<file path="src/rtl/mux_seq_pkg.sv">
// Shared types and constants for the mux select sequencer that feeds the 8:1 mux tree.
package mux_seq_pkg;

  localparam int unsigned DATA_W = 8;
  localparam int unsigned SEL_W  = 3;
  localparam int unsigned HOLD_W = 4;

  typedef enum logic {
    IDLE = 1'b0,
    SCAN = 1'b1
  } state_e;

endpackage : mux_seq_pkg

</file>
<file path="src/rtl/mux_select_sequencer.sv">
// Accepts a byte, steps the mux select through all eight inputs and returns the
// sampled mux output as a strobed serial bit stream.
module mux_select_sequencer
  import mux_seq_pkg::*;
#(
  parameter bit          MSB_FIRST   = 1'b0,
  parameter int unsigned HOLD_CYCLES = 1
) (
  input  logic              clk,
  input  logic              rst_n,
  input  logic              load_valid,
  output logic              load_ready,
  input  logic [DATA_W-1:0] load_data,
  input  logic              abort,
  output logic [DATA_W-1:0] d,
  output logic [SEL_W-1:0]  sel,
  output logic              bit_valid,
  input  logic              mux_y,
  output logic              ser_bit,
  output logic              ser_valid,
  output logic              done
);

  if (HOLD_CYCLES < 1 || HOLD_CYCLES > 15) begin : g_bad_hold
    $error("HOLD_CYCLES must be within 1..15");
  end

  localparam logic [HOLD_W-1:0] HOLD_LAST = HOLD_W'(HOLD_CYCLES - 1);
  localparam logic [SEL_W-1:0]  SEL_START = MSB_FIRST ? '1 : '0;
  localparam logic [SEL_W-1:0]  BIT_LAST  = '1;

  state_e             state_q, state_d;
  logic [DATA_W-1:0]  d_q, d_d;
  logic [SEL_W-1:0]   sel_q, sel_d;
  logic               bit_valid_q, bit_valid_d;
  logic               ser_bit_q, ser_bit_d;
  logic               ser_valid_q, ser_valid_d;
  logic               done_q, done_d;
  logic [HOLD_W-1:0]  hold_q, hold_d;
  logic [SEL_W-1:0]   bit_cnt_q, bit_cnt_d;

  assign load_ready = (state_q == IDLE) && rst_n;

  always_comb begin
    state_d     = state_q;
    d_d         = d_q;
    sel_d       = sel_q;
    bit_valid_d = bit_valid_q;
    ser_bit_d   = ser_bit_q;
    ser_valid_d = 1'b0;
    done_d      = 1'b0;
    hold_d      = hold_q;
    bit_cnt_d   = bit_cnt_q;

    unique case (state_q)
      IDLE: begin
        if (load_valid) begin
          state_d     = SCAN;
          d_d         = load_data;
          sel_d       = SEL_START;
          bit_valid_d = 1'b1;
          hold_d      = '0;
          bit_cnt_d   = '0;
        end
      end
      SCAN: begin
        // abort outranks a coincident sample: no strobe, no done
        if (abort) begin
          state_d     = IDLE;
          sel_d       = '0;
          bit_valid_d = 1'b0;
          hold_d      = '0;
          bit_cnt_d   = '0;
        end else if (hold_q == HOLD_LAST) begin
          ser_bit_d   = mux_y;
          ser_valid_d = 1'b1;
          hold_d      = '0;
          if (bit_cnt_q == BIT_LAST) begin
            state_d     = IDLE;
            done_d      = 1'b1;
            bit_valid_d = 1'b0;
            sel_d       = '0;
            bit_cnt_d   = '0;
          end else begin
            bit_cnt_d = bit_cnt_q + 1'b1;
            sel_d     = MSB_FIRST ? sel_q - 1'b1 : sel_q + 1'b1;
          end
        end else begin
          hold_d = hold_q + 1'b1;
        end
      end
      default: state_d = IDLE;
    endcase
  end

  always_ff @(posedge clk) begin
    if (!rst_n) begin
      state_q     <= IDLE;
      d_q         <= '0;
      sel_q       <= '0;
      bit_valid_q <= 1'b0;
      ser_bit_q   <= 1'b0;
      ser_valid_q <= 1'b0;
      done_q      <= 1'b0;
      hold_q      <= '0;
      bit_cnt_q   <= '0;
    end else begin
      state_q     <= state_d;
      d_q         <= d_d;
      sel_q       <= sel_d;
      bit_valid_q <= bit_valid_d;
      ser_bit_q   <= ser_bit_d;
      ser_valid_q <= ser_valid_d;
      done_q      <= done_d;
      hold_q      <= hold_d;
      bit_cnt_q   <= bit_cnt_d;
    end
  end

  assign d         = d_q;
  assign sel       = sel_q;
  assign bit_valid = bit_valid_q;
  assign ser_bit   = ser_bit_q;
  assign ser_valid = ser_valid_q;
  assign done      = done_q;

endmodule : mux_select_sequencer

</file>
<file path="config.mk">
export PLATFORM = asap7
export DESIGN_NAME = mux_select_sequencer
export DESIGN_NICKNAME = d
export VERILOG_FILES = /design/src/rtl/mux_seq_pkg.sv /design/src/rtl/mux_select_sequencer.sv
export SDC_FILE = /design/constraint.sdc
export NUM_CORES = 1
export LEC_CHECK = 0
export BUFFER_PORTS_ARGS = -buffer_cell BUFx2_ASAP7_75t_R
export CAP_MARGIN = 25
export CELL_PAD_IN_SITES_DETAIL_PLACEMENT = 1
export CELL_PAD_IN_SITES_GLOBAL_PLACEMENT = 1
export CORE_ASPECT_RATIO = 1.25
export CORE_MARGIN = 1.5
export CORE_UTILIZATION = 25
export CORNER = BC
export DETAILED_ROUTE_END_ITERATION = 6
export PLACE_DENSITY = 0.55
export SKIP_LAST_GASP = 1
export SYNTH_ARGS = -nofsm -noshare
export SYNTH_HDL_FRONTEND = slang
export SYNTH_SLANG_ARGS = --single-unit
export TNS_END_PERCENT = 50
</file>
<file path="constraint.sdc">
# times in ps, capacitances in fF
create_clock -name clk -period 140 [get_ports clk]
set_input_delay 42 -clock clk [delete_from_list [all_inputs] [get_ports clk]]
set_output_delay 42 -clock clk [all_outputs]
set_load 2 [all_outputs]
</file>
# --- After elaboration in Yosys (flattened, before gate mapping) ---
# Index checks and enable logic that the tools add are counted.
totals:
  regBits: 23
  inputBits: 13
  elab_cells: 53
op_classes:
  reduce_logical: 8
  eq_ne: 4
  n_bitwise: 4
  addsub: 3
  mux: 25
ops:
  columns: ["op", "n"]
  rows:
  - ["two-way mux 3 bit", 7]
  - ["two-way mux 4 bit", 3]
  - ["case mux 3 bit (2 select lines)", 2]
  - ["two-way mux 1 bit", 10]
  - ["case mux 4 bit (2 select lines)", 1]
  - ["adder 3 x 1 -> 3 bit (second input constant)", 2]
  - ["inequality test 3 x 2 -> 1 bit (second input constant)", 2]
  - ["AND reduction 3 bit", 2]
  - ["adder 4 x 1 -> 4 bit (second input constant)", 1]
  - ["logical NOT 4 bit", 1]
  - ["inverter 1 bit", 4]
  - ["case mux 1 bit (2 select lines)", 2]
  - ["AND reduction 2 bit", 2]
  - ["OR reduction 4 bit", 1]
  - ["equality test 3 bit (second input constant)", 1]
  - ["OR reduction 3 bit", 1]
  - ["inequality test 2 bit (second input constant)", 1]
  - ["logical AND 1 bit", 1]

# --- Depth between registers and ports, before layout ---
# Gate-level depths: netlist of the first run.
logic_depth:
  ltp_word: 5
  depth_mapped: 6
  depth_no_buf: 4

# --- Least setup slack after synthesis of the first run ---
# OpenSTA, ideal clock, no wires.
synth_timing:
  path_type: "reg-to-reg"
  start: "register hold_q[0]"
  end: "register bit_cnt_q[1]"
  arrival_ps: 146.3
  setup_ps: 15.1
  setup_slack_ps: -21.4
  n_path_buf: 1
  period_less_slack_ps: 161.4
  path_stages_with_launch: 6
  cell_sequence: "DFFHQNx1 -> AND4x1 -> BUFx6f -> OA22x2 -> AND4x1 -> OA21x2"
synth_between:
  elab_chain_cells: 3
synth_lines:
  columns: ["item", "line", "source"]
  rows:
  - ["start, declared", "mux_select_sequencer.sv:39", "logic [HOLD_W-1:0] hold_q, hold_d;"]
  - ["start signal, assigned", "mux_select_sequencer.sv:115", "hold_q <= hold_d;"]
  - ["logical NOT 4 bit", "mux_select_sequencer.sv:74", "end else if (hold_q == HOLD_LAST) begin"]
  - ["inequality test 3 x 2 -> 1 bit (no line)", null, null]
  - ["AND reduction 2 bit (no line)", null, null]
  - ["end signal, assigned", "mux_select_sequencer.sv:116", "bit_cnt_q <= bit_cnt_d;"]
  - ["end, declared", "mux_select_sequencer.sv:40", "logic [SEL_W-1:0] bit_cnt_q, bit_cnt_d;"]
# Every way passes these cells.
# A chain may end at the register's enable or synchronous reset.

# --- Worst setup path in the final report of the first run ---
layout_timing:
  start: "register state_q"
  end: "output port load_ready"
layout_between:
  elab_chain_cells: 2
layout_lines:
  columns: ["item", "line", "source"]
  rows:
  - ["start, declared", "mux_select_sequencer.sv:32", "state_e state_q, state_d;"]
  - ["start signal, assigned", "mux_select_sequencer.sv:108", "state_q <= state_d;"]
  - ["inverter 1 bit (no line)", null, null]
  - ["logical AND 1 bit", "mux_select_sequencer.sv:42", "assign load_ready = (state_q == IDLE) && rst_n;"]
  - ["end, declared", "mux_select_sequencer.sv:12", "output logic load_ready,"]
# Every way passes these cells.

==> qor.yml, run 1 <==
cts:
  insertion_delay_ps: 35
  numCtsBuffers: 3
  clock-sinks: 23
  htreeDepth: 1
  cts_tree: "done"
  cts_buffer_depth: 2
  root_buffer: "BUFx2"
  clk_pin_slew_ps: 29
timing:
  setup-violations-final: 33
  period_minus_slack_ps: 153
  finalWorstSetupSlack_ps: -13.2
  grt_setup_unrepaired: "yes"
  clock_skew_ps: 3.08
  hold_violations: 0
  slew_violations: 0
  whs_ps: 24.5
  tns_ps: -149
  worst_pin_slew_ps: 44.3
  fin_crit_sh: 1.09
  relSlewSlack: 0.862
  fmaxAchievable_ghz: 6.53
critical_path:
  crit_path_start_kind: "flip-flop"
  cp-end-kind: "output pin"
  cp_max_fo: 2
  reg2reg_from: "state_q"
  cp.required_ps: 98
  worstSetupPathType: "flip-flop to output pin"
  r2r_slack_ps: -13
  cp_data_arrival_time_ps: 111
  startpoint: "state_q"
run_status:
  status: "finished, violations left"
  violations: "negative setup slack"
floorplanning:
  die_x_um: 9.99
  io_pins: 29
  row_count: 31
  dieArea_um2: 117
  die_h_um: 11.7
  core_area_um2: 58.3
  start_util: 0.262
place:
  io_buffers: 28
  globalplace.congestion: 0.484
  hpwl_um: 279
  placed_cells: 223
  pre_cts_slack_ps: -14.2
  postPlaceCellArea_um2: 20.2
final_layout:
  drive_gt1_frac: 0.558
  antennaDiodeCount: 0
  finalNonFillerCells: 234
  final_util: 0.366
  final_cell_area_um2: 21.3
  syn_to_final_growth_pct: 39.6
  nNetsFinal: 186
global_route:
  grt_max_degree: 20
  overflow: 0
  grt_usage: 0.0378
  grt_pass1_vias: 1233
  grt_pass1_wl_um: 580
synthesis:
  syn-cell-area_um2: 15.3
  synth_area_leaders: "DFFHQNx1 44%, OA211x2 7.6%, INVx1 6.3%"
  ys.flop_type: "DFFHQNx1"
  synth-adder-area-share: 0
  synth_compound_area_frac: 0.231
  yosys-top-cells-count: "23 x DFFHQNx1, 22 x INVx1, 10 x OA211x2, 10 x OR2x2, 9 x AND2x2"
  synth_nets: 136
  synthArstFlopShare: 0
  synthDominantCellAreaShare: 0.439
  avgSynthCellArea_um2: 0.124
  synth.most_common_cell: "DFFHQNx1"
  synth.distinct_cells: 23
  postSynthCellCount: 123
  synth-seq-cells: 23
  synth_xor_area_frac: 0
  synth_top_area_cell: "DFFHQNx1"
  synth_comb_area_leader: "simple AND/OR/NAND/NOR gates"
  yosysSeqAreaShare: 0.439
  ys_warn_count: 1
  synthSimpleGateAreaFrac: 0.234
drt:
  vias_per_cell: 5.11
  wirelength_um: 352
  drt-initial-drc-count: 5
  detail_route.first_pass.iterations: 2
  drtAntennaViolNets: 0
  vias: 1195
  detail_route.wl_per_cell_um: 1.50
  route.detailed.drc: 0
flow_run:
  cap_violations: 0
power_and_ir_drop:
  p_per_area_nw_per_um2: 22300
  vdd_drop_max_uv: 4050
  p_leak_nw: 14.7
  p_total_uw: 476
worst_hold_path:
  min_from: "mux_y"
  hold_path.class: "primary input to flip-flop"
-- layer usage --
metal  vias up  track usage  wire [um]
M6           0            0          0
M5           0      0.00785          9
M3          47       0.0832        174
M1         508            -          -
M7           -            0          0
M2         627       0.0750        141
M4          13       0.0152         27
-- state kept, by name, indices dropped and copies added (netlist names) --
register,count
d,8
hold_q,4
bit_cnt_q,3
sel,3
bit_valid,1
done,1
ser_bit,1
ser_valid,1
state_q,1
-- cell families (layout without fill, tap and decap cells) --
| group | after synthesis | in the layout |
|---|---|---|
| and+or+nand+nor | 40 | 40 |
| DFF | 23 | 23 |
| AOI/OAI and AO/OA | 32 | 32 |
| buffers and inverters | 28 | 77 |
-- placed cells by master (no fill, tap or decap), types with 2 or more instances in the layout --
| cell type | n |
|---|---|
| AND4x1 | 4 |
| INVx1 | 21 |
| AO32x1 | 2 |
| AND2x2 | 9 |
| OA21x2 | 8 |
| OR3x1 | 4 |
| BUFx3 | 25 |
| BUFx6f | 3 |
| BUFx2 | 26 |
| OR2x2 | 9 |
| DFFHQNx1 | 22 |
| AND3x1 | 6 |
| AO21x1 | 6 |
| INVx2 | 2 |
| AOI21x1 | 2 |
| OA211x2 | 10 |
| NAND2x1 | 4 |
-- area by class of cell --
| type | count | area [um^2] |
|---|---|---|
| well taps | 62 | 1.81 |
| inverters | 23 | 1.04 |
| flip-flops and latches | 23 | 6.72 |
| multi-input cells | 72 | 7.25 |
| clock buffers | 4 | 0.292 |
| repair buffers | 50 | 4.23 |
| fillers | 374 | 37.0 |
-- worst paths after layout --
check / end / cells past startpoint
min reg2reg: bit_cnt_q[2] / 2
max: load_ready / 2
max reg2reg: sel[1] / 5
min: ser_bit / 2
-- worst max-delay path, stage by stage, from the launching register on --
cell	delay (ps)
DFFHQNx2	46
AND2x2	16
BUFx3	13
-- what timing repair did --
action / 4_1_cts / 5_1_grt
hold buffers: 0 / 0
pin swaps: 3 / 0
setup endpoints to repair: 27 / 37
gates resized for setup: 7 / 3
setup buffers: 6 / 1
-- power breakdown --
group          switching, mW  internal [mW]  total (mW)
Sequential           0.00343          0.260       0.263
Combinational         0.0456         0.0539      0.0995
Clock                 0.0749         0.0384       0.113
No activity file was read; power rests on OpenSTA's default activity.
==> run 2: changes to the inputs <==
Settings changed: PLACE_DENSITY 0.55 to unset, PLACE_DENSITY_LB_ADDON set to 0.1.
==> run 2 against run 1 <==
Via count decreased by 0.59%. Sequential power about the same. Cell area increased by 0.89%. Power increased by 0.63%. Global-route usage decreased by 0.071 points. Count of clock-buffer cells in the layout unchanged. Largest power group unchanged. Clock power about the same. Sequential share of layout area decreased by 0.28 points. The flow still finishes with violations (negative setup slack). Critical endpoint unchanged. Register-to-register slack about the same. Hold slack improved by 0.087 ps. Core utilization increased by 0.33 points. Die area unchanged.
==> qor.yml, run 2 (same netlist as run 1, synthesis figures left out) <==
worst_hold_path:
  holdPathStages: 2  # unchanged
  hold_path.class: "primary input to flip-flop"
  min_to: "ser_bit"
  min_from: "mux_y"
power_and_ir_drop:
  switchingPower_uw: 124  # +0.39%
  p_total_uw: 479  # +0.63%
  power_frac_clock: 0.237  # about the same
  p_leak_nw: 14.7  # +0.46%
  p_per_area_nw_per_um2: 22300  # -0.25%
  power_frac_comb: 0.214  # +0.005
  p_int_uw: 354  # +0.72%
  p_sw_frac: 0.260  # -0.000634
  vdd_drop_max_uv: 4900  # +21%
  seqPwrFrac: 0.550  # -0.003
flow_run:
  cap_violations: 0  # unchanged
timing:
  relSlewSlack: 0.871  # +0.00946
  slew_violations: 0  # unchanged
  fin_crit_sh: 1.11  # +0.0110
  fmaxAchievable_ghz: 6.46  # -0.99%
  grt_setup_unrepaired: "yes"
  worst_pin_slew_ps: 41.3  # -3.03 ps
  tns_ps: -140  # +8.43 ps
  period_minus_slack_ps: 155  # +1.54 ps
  finalWorstSetupSlack_ps: -14.7  # -1.54 ps
  hold_violations: 0  # unchanged
  clock_skew_ps: 2.90  # -0.175 ps
  setup-violations-final: 32  # -3.0%
  whs_ps: 24.6  # +0.0870 ps
drt:
  route.detailed.drc: 0  # unchanged
  drtAntennaViolNets: 0  # unchanged
  vias_per_cell: 5.03  # -1.4%
  drt-initial-drc-count: 36  # +31
  detail_route.wl_per_cell_um: 1.43  # -5.1%
  detail_route.first_pass.iterations: 2  # unchanged
  wirelength_um: 337  # -4.3%
  vias: 1188  # -0.59%
critical_path:
  reg2reg_depth: 6  # +1
  path_cells: "AND2x2, BUFx3"
  cp.required_ps: 98  # about the same
  crit_slowest_cell: "DFFHQNx2"
  cp.buffers_inverters: 1  # unchanged
  max_stage_delay_ps: 47  # about the same
  cp_max_fo: 2  # unchanged
  crit_family: "flip-flops"
  worstSetupPathType: "flip-flop to output pin"
  crit_path_start_kind: "flip-flop"
  cp_data_arrival_time_ps: 113  # +2 ps
  cp-end-kind: "output pin"
  r2r_slack_ps: -13  # about the same
  reg2reg_to: "bit_cnt_q[2]"
  reg2reg_from: "state_q"
place:
  hpwl_um: 272  # -2.6%
  globalplace.congestion: 0.496  # +2.6%
  placed_cells: 226  # +1.3%
  postPlaceCellArea_um2: 20.4  # +1.3%
  io_buffers: 28  # unchanged
  pre_cts_slack_ps: -12.9  # +1.36 ps
final_layout:
  final_cell_mix: "27 x BUFx2, 25 x BUFx3, 22 x DFFHQNx1"
  final_common_cell: "BUFx2"
  final_cell_area_um2: 21.5  # +0.89%
  syn_to_final_growth_pct: 40.8
  antennaDiodeCount: 0  # unchanged
  largest_register_ffs: 8  # unchanged
  drive_gt1_frac: 0.563  # +0.00508
  final_util: 0.369  # +0.00325
  nNetsFinal: 188  # +1.1%
  finalNonFillerCells: 236  # +0.85%
cts:
  htreeDepth: 1  # unchanged
  numCtsBuffers: 3  # unchanged
  insertion_delay_ps: 35  # about the same
  clk_pin_slew_ps: 29  # about the same
  root_buffer: "BUFx2"
  cts_buffer_depth: 2  # unchanged
  clock-sinks: 23  # unchanged
  cts_tree: "done"
global_route:
  grt_usage: 0.0371  # -0.000712
  use_m3: 0.0743  # -0.00892
  m2_usage: 0.0794  # +0.00442
  grt_pass1_wl_um: 577  # -0.52%
  overflow: 0  # unchanged
  top_usage_layer: "M2"
  grt_use_m4: 0.0159  # +0.000692
  grt_max_degree: 19  # -5.0%
  grt_pass1_vias: 1247  # +1.1%
floorplanning:
  row_count: 31  # unchanged
  die_h_um: 11.7  # unchanged
  core_area_um2: 58.3  # unchanged
  start_util: 0.262  # unchanged
  dieArea_um2: 117  # unchanged
  io_pins: 29  # unchanged
  die_x_um: 9.99  # unchanged
run_status:
  violations: "negative setup slack"
  status: "finished, violations left"
==> run 2: routing by layer <==
metal / routed length, um / share of wire
M7: 0 / 0
M6: 0 / 0
M5: 14 / 0.042
M4: 24 / 0.071
M3: 156 / 0.46
M2: 142 / 0.42
==> run 2: cell type report <==
type,count,area (um^2)
multi-input cells,72,7.25
fillers,380,36.8
clock buffers,4,0.292
flip-flops and latches,23,6.72
repair buffers,52,4.42
well taps,62,1.81
inverters,23,1.04
==> run 2: how the worst max path moves through the flow <==
| stage | from | endpoint | depth (start not counted) |
|---|---|---|---|
| final | state_q | load_ready | 2 |
| after global routing | state_q | load_ready | 2 |
| after CTS | state_q | load_ready | 2 |
| after detailed placement | abort | bit_valid | 5 |
| after global placement | abort | bit_valid | 5 |
| after floorplan | hold_q[0] | bit_cnt_q[1] | 5 |
==> run 2: power groups by stage <==
stage | combinational, mW | clock (mW) | sequential [mW]
floorplan | 0.0596 | 0 | 0.273
global placement | 0.0957 | 0 | 0.273
detailed placement | 0.0958 | 0 | 0.274
CTS | 0.102 | 0.119 | 0.263
global route | 0.108 | 0.125 | 0.264
finish | 0.102 | 0.113 | 0.263
==> run 2: timing repair <==
| item | CTS | global route |
|---|---|---|
| hold buffers | 0 | 0 |
| pin swaps | 3 | 1 |
| setup buffers | 5 | 1 |
| endpoints found under the setup margin | 27 | 37 |
| cloned | 0 | 0 |
| gates resized for setup | 8 | 2 |
| endpoints found under the hold margin | 0 | 0 |
==> run 3: changes to the inputs <==
Clock period 140 ps to 170 ps, I/O delays scaled along.
==> run 3 against run 2 <==
The run now ends clean. Clock skew down 0.069 ps. Final cell count down 4.7%. Via count decreased by 3.9%. Worst setup slack improved by 20 ps. Count of clock-buffer cells in the layout is the same.
==> qor.yml, run 3 (same netlist as run 1, synthesis figures left out) <==
drt:
  route.detailed.drc: 0  # unchanged
  detail_route.first_pass.iterations: 4  # +2
  drtAntennaViolNets: 0  # unchanged
  wirelength_um: 339  # +0.59%
  vias: 1142  # -3.9%
  detail_route.wl_per_cell_um: 1.51  # +5.5%
  drt-initial-drc-count: 26  # -28%
  vias_per_cell: 5.08  # +0.83%
power_and_ir_drop:
  p_leak_nw: 13.0  # -12%
  vdd_drop_max_uv: 4230  # -14%
  p_per_area_nw_per_um2: 19100  # -14%
final_layout:
  multi_input_area_um2: 7.10  # -2.0%
  syn_to_final_growth_pct: 32.3
  antennaDiodeCount: 0  # unchanged
  area.sequential_um2: 6.72  # unchanged
  final_util: 0.347  # -0.0223
  drive_gt1_frac: 0.528  # -0.0356
  nNetsFinal: 177  # -5.9%
  largest_register_ffs: 8  # unchanged
  final_common_cell: "BUFx2"
  nFillCells: 373  # -1.8%
  final_cell_mix: "30 x BUFx2, 22 x DFFHQNx1, 21 x INVx1"
cts:
  htreeDepth: 1  # unchanged
  numCtsBuffers: 3  # unchanged
  root_buffer: "BUFx2"
  clk_pin_slew_ps: 28  # about the same
  insertion_delay_ps: 35  # about the same
  cts_tree: "done"
  cts_buffer_depth: 2  # unchanged
  clock-sinks: 23  # unchanged
critical_path:
  cp_data_arrival_time_ps: 113  # about the same
  crit_slowest_cell: "DFFHQNx2"
  cp-end-kind: "output pin"
  path_cells: "AND2x2, BUFx3"
  cp_max_fo: 2  # unchanged
  cp.required_ps: 119  # +21 ps
  cp.buffers_inverters: 1  # unchanged
  crit_path_start_kind: "flip-flop"
  worstSetupPathType: "flip-flop to output pin"
  crit_family: "flip-flops"
  max_stage_delay_ps: 48  # about the same
timing:
  fmaxAchievable_ghz: 6.08
  tns_ps: 0  # +140 ps
  relSlewSlack: 0.864  # -0.00678
  grt_setup_unrepaired: "yes"
  fin_crit_sh: 0.967
  setup-violations-final: 0  # -100%
  worst_pin_slew_ps: 43.4  # +2.17 ps
  hold_violations: 0  # unchanged
  period_minus_slack_ps: 164
  finalWorstSetupSlack_ps: 5.61  # +20.3 ps
  clock_skew_ps: 2.83  # -0.0686 ps
  whs_ps: 33.3  # +8.74 ps
  slew_violations: 0  # unchanged
global_route:
  grt_pass1_wl_um: 551  # -4.5%
  grt_max_degree: 17  # -2
  grt_usage: 0.0366  # -0.000422
  grt_pass1_vias: 1147  # -8.0%
  overflow: 0  # unchanged
floorplanning:
  die_x_um: 9.99  # unchanged
  row_count: 31  # unchanged
  die_h_um: 11.7  # unchanged
  io_pins: 29  # unchanged
  dieArea_um2: 117  # unchanged
  start_util: 0.262  # unchanged
  core_area_um2: 58.3  # unchanged
place:
  hpwl_um: 275  # +0.84%
  io_buffers: 28  # unchanged
  globalplace.congestion: 0.501  # +0.93%
  pre_cts_slack_ps: 8.09  # +20.9 ps
flow_run:
  cap_violations: 0  # unchanged
worst_hold_path:
  hold_path.class: "primary input to flip-flop"
run_status:
  status: "complete, no violations"
==> run 3: changes by cell type in the layout (fill, tap and decap cells not counted) <==
| cell | previous run | this run |
|---|---|---|
| OR2x2 | 9 | 10 |
| BUFx3 | 25 | 14 |
| NOR2x1 | 1 | 2 |
| OR2x6 | 1 | 0 |
| BUFx4f | 1 | 0 |
| BUFx2 | 27 | 30 |
| NOR2x2 | 1 | 0 |
| BUFx6f | 3 | 1 |
==> run 3: power by group <==
part | internal, mW | switching, mW | leakage (nW)
Sequential | 0.214 | 0.00321 | 3.79
Combinational | 0.0404 | 0.0357 | 9.03
Clock | 0.0316 | 0.0613 | 0.174
Total | 0.286 | 0.100 | 13.0
==> run 3: layout make-up <==
cell class                      count  area share
Inverter                           23      0.0512
Tap cell                           62      0.0894
Timing Repair Buffer               41       0.161
Sequential cell                    23       0.332
Multi-Input combinational cell     72       0.351
Clock buffer                        4      0.0144
==> run 3: final timing paths <==
kind,from,endpoint,slack (ps),cells past startpoint
setup / recovery,state_q,load_ready,6,2
hold / removal,mux_y,ser_bit,33,2
setup reg to reg,state_q,bit_valid,11,5
hold reg to reg,bit_cnt_q[2],bit_cnt_q[2],38,1
==> run 3: layer usage <==
metal	vias to the layer above	routed length, um	GRT usage
M4	12	27	0.0142
M2	589	149	0.0834
M3	51	150	0.0703
M6	0	0	0
M5	0	11	0.00999
M1	490	-	-
M7	-	0	0
==> run 3: what timing repair did <==
item	CTS	global route
pin swaps	0	1
hold buffers	0	0
endpoints found under the setup margin	2	2
resized for setup	1	3
setup buffers	1	1
==> run 3: metrics by stage <==
step                      cell area, um^2  power [mW]  cells
after detailed placement             19.7       0.300    219
after CTS                            20.1       0.391    224
after global placement               19.7       0.299    219
after floorplan                      15.3       0.274    123
final                                20.2       0.386    225
after global routing                 20.2       0.401    225
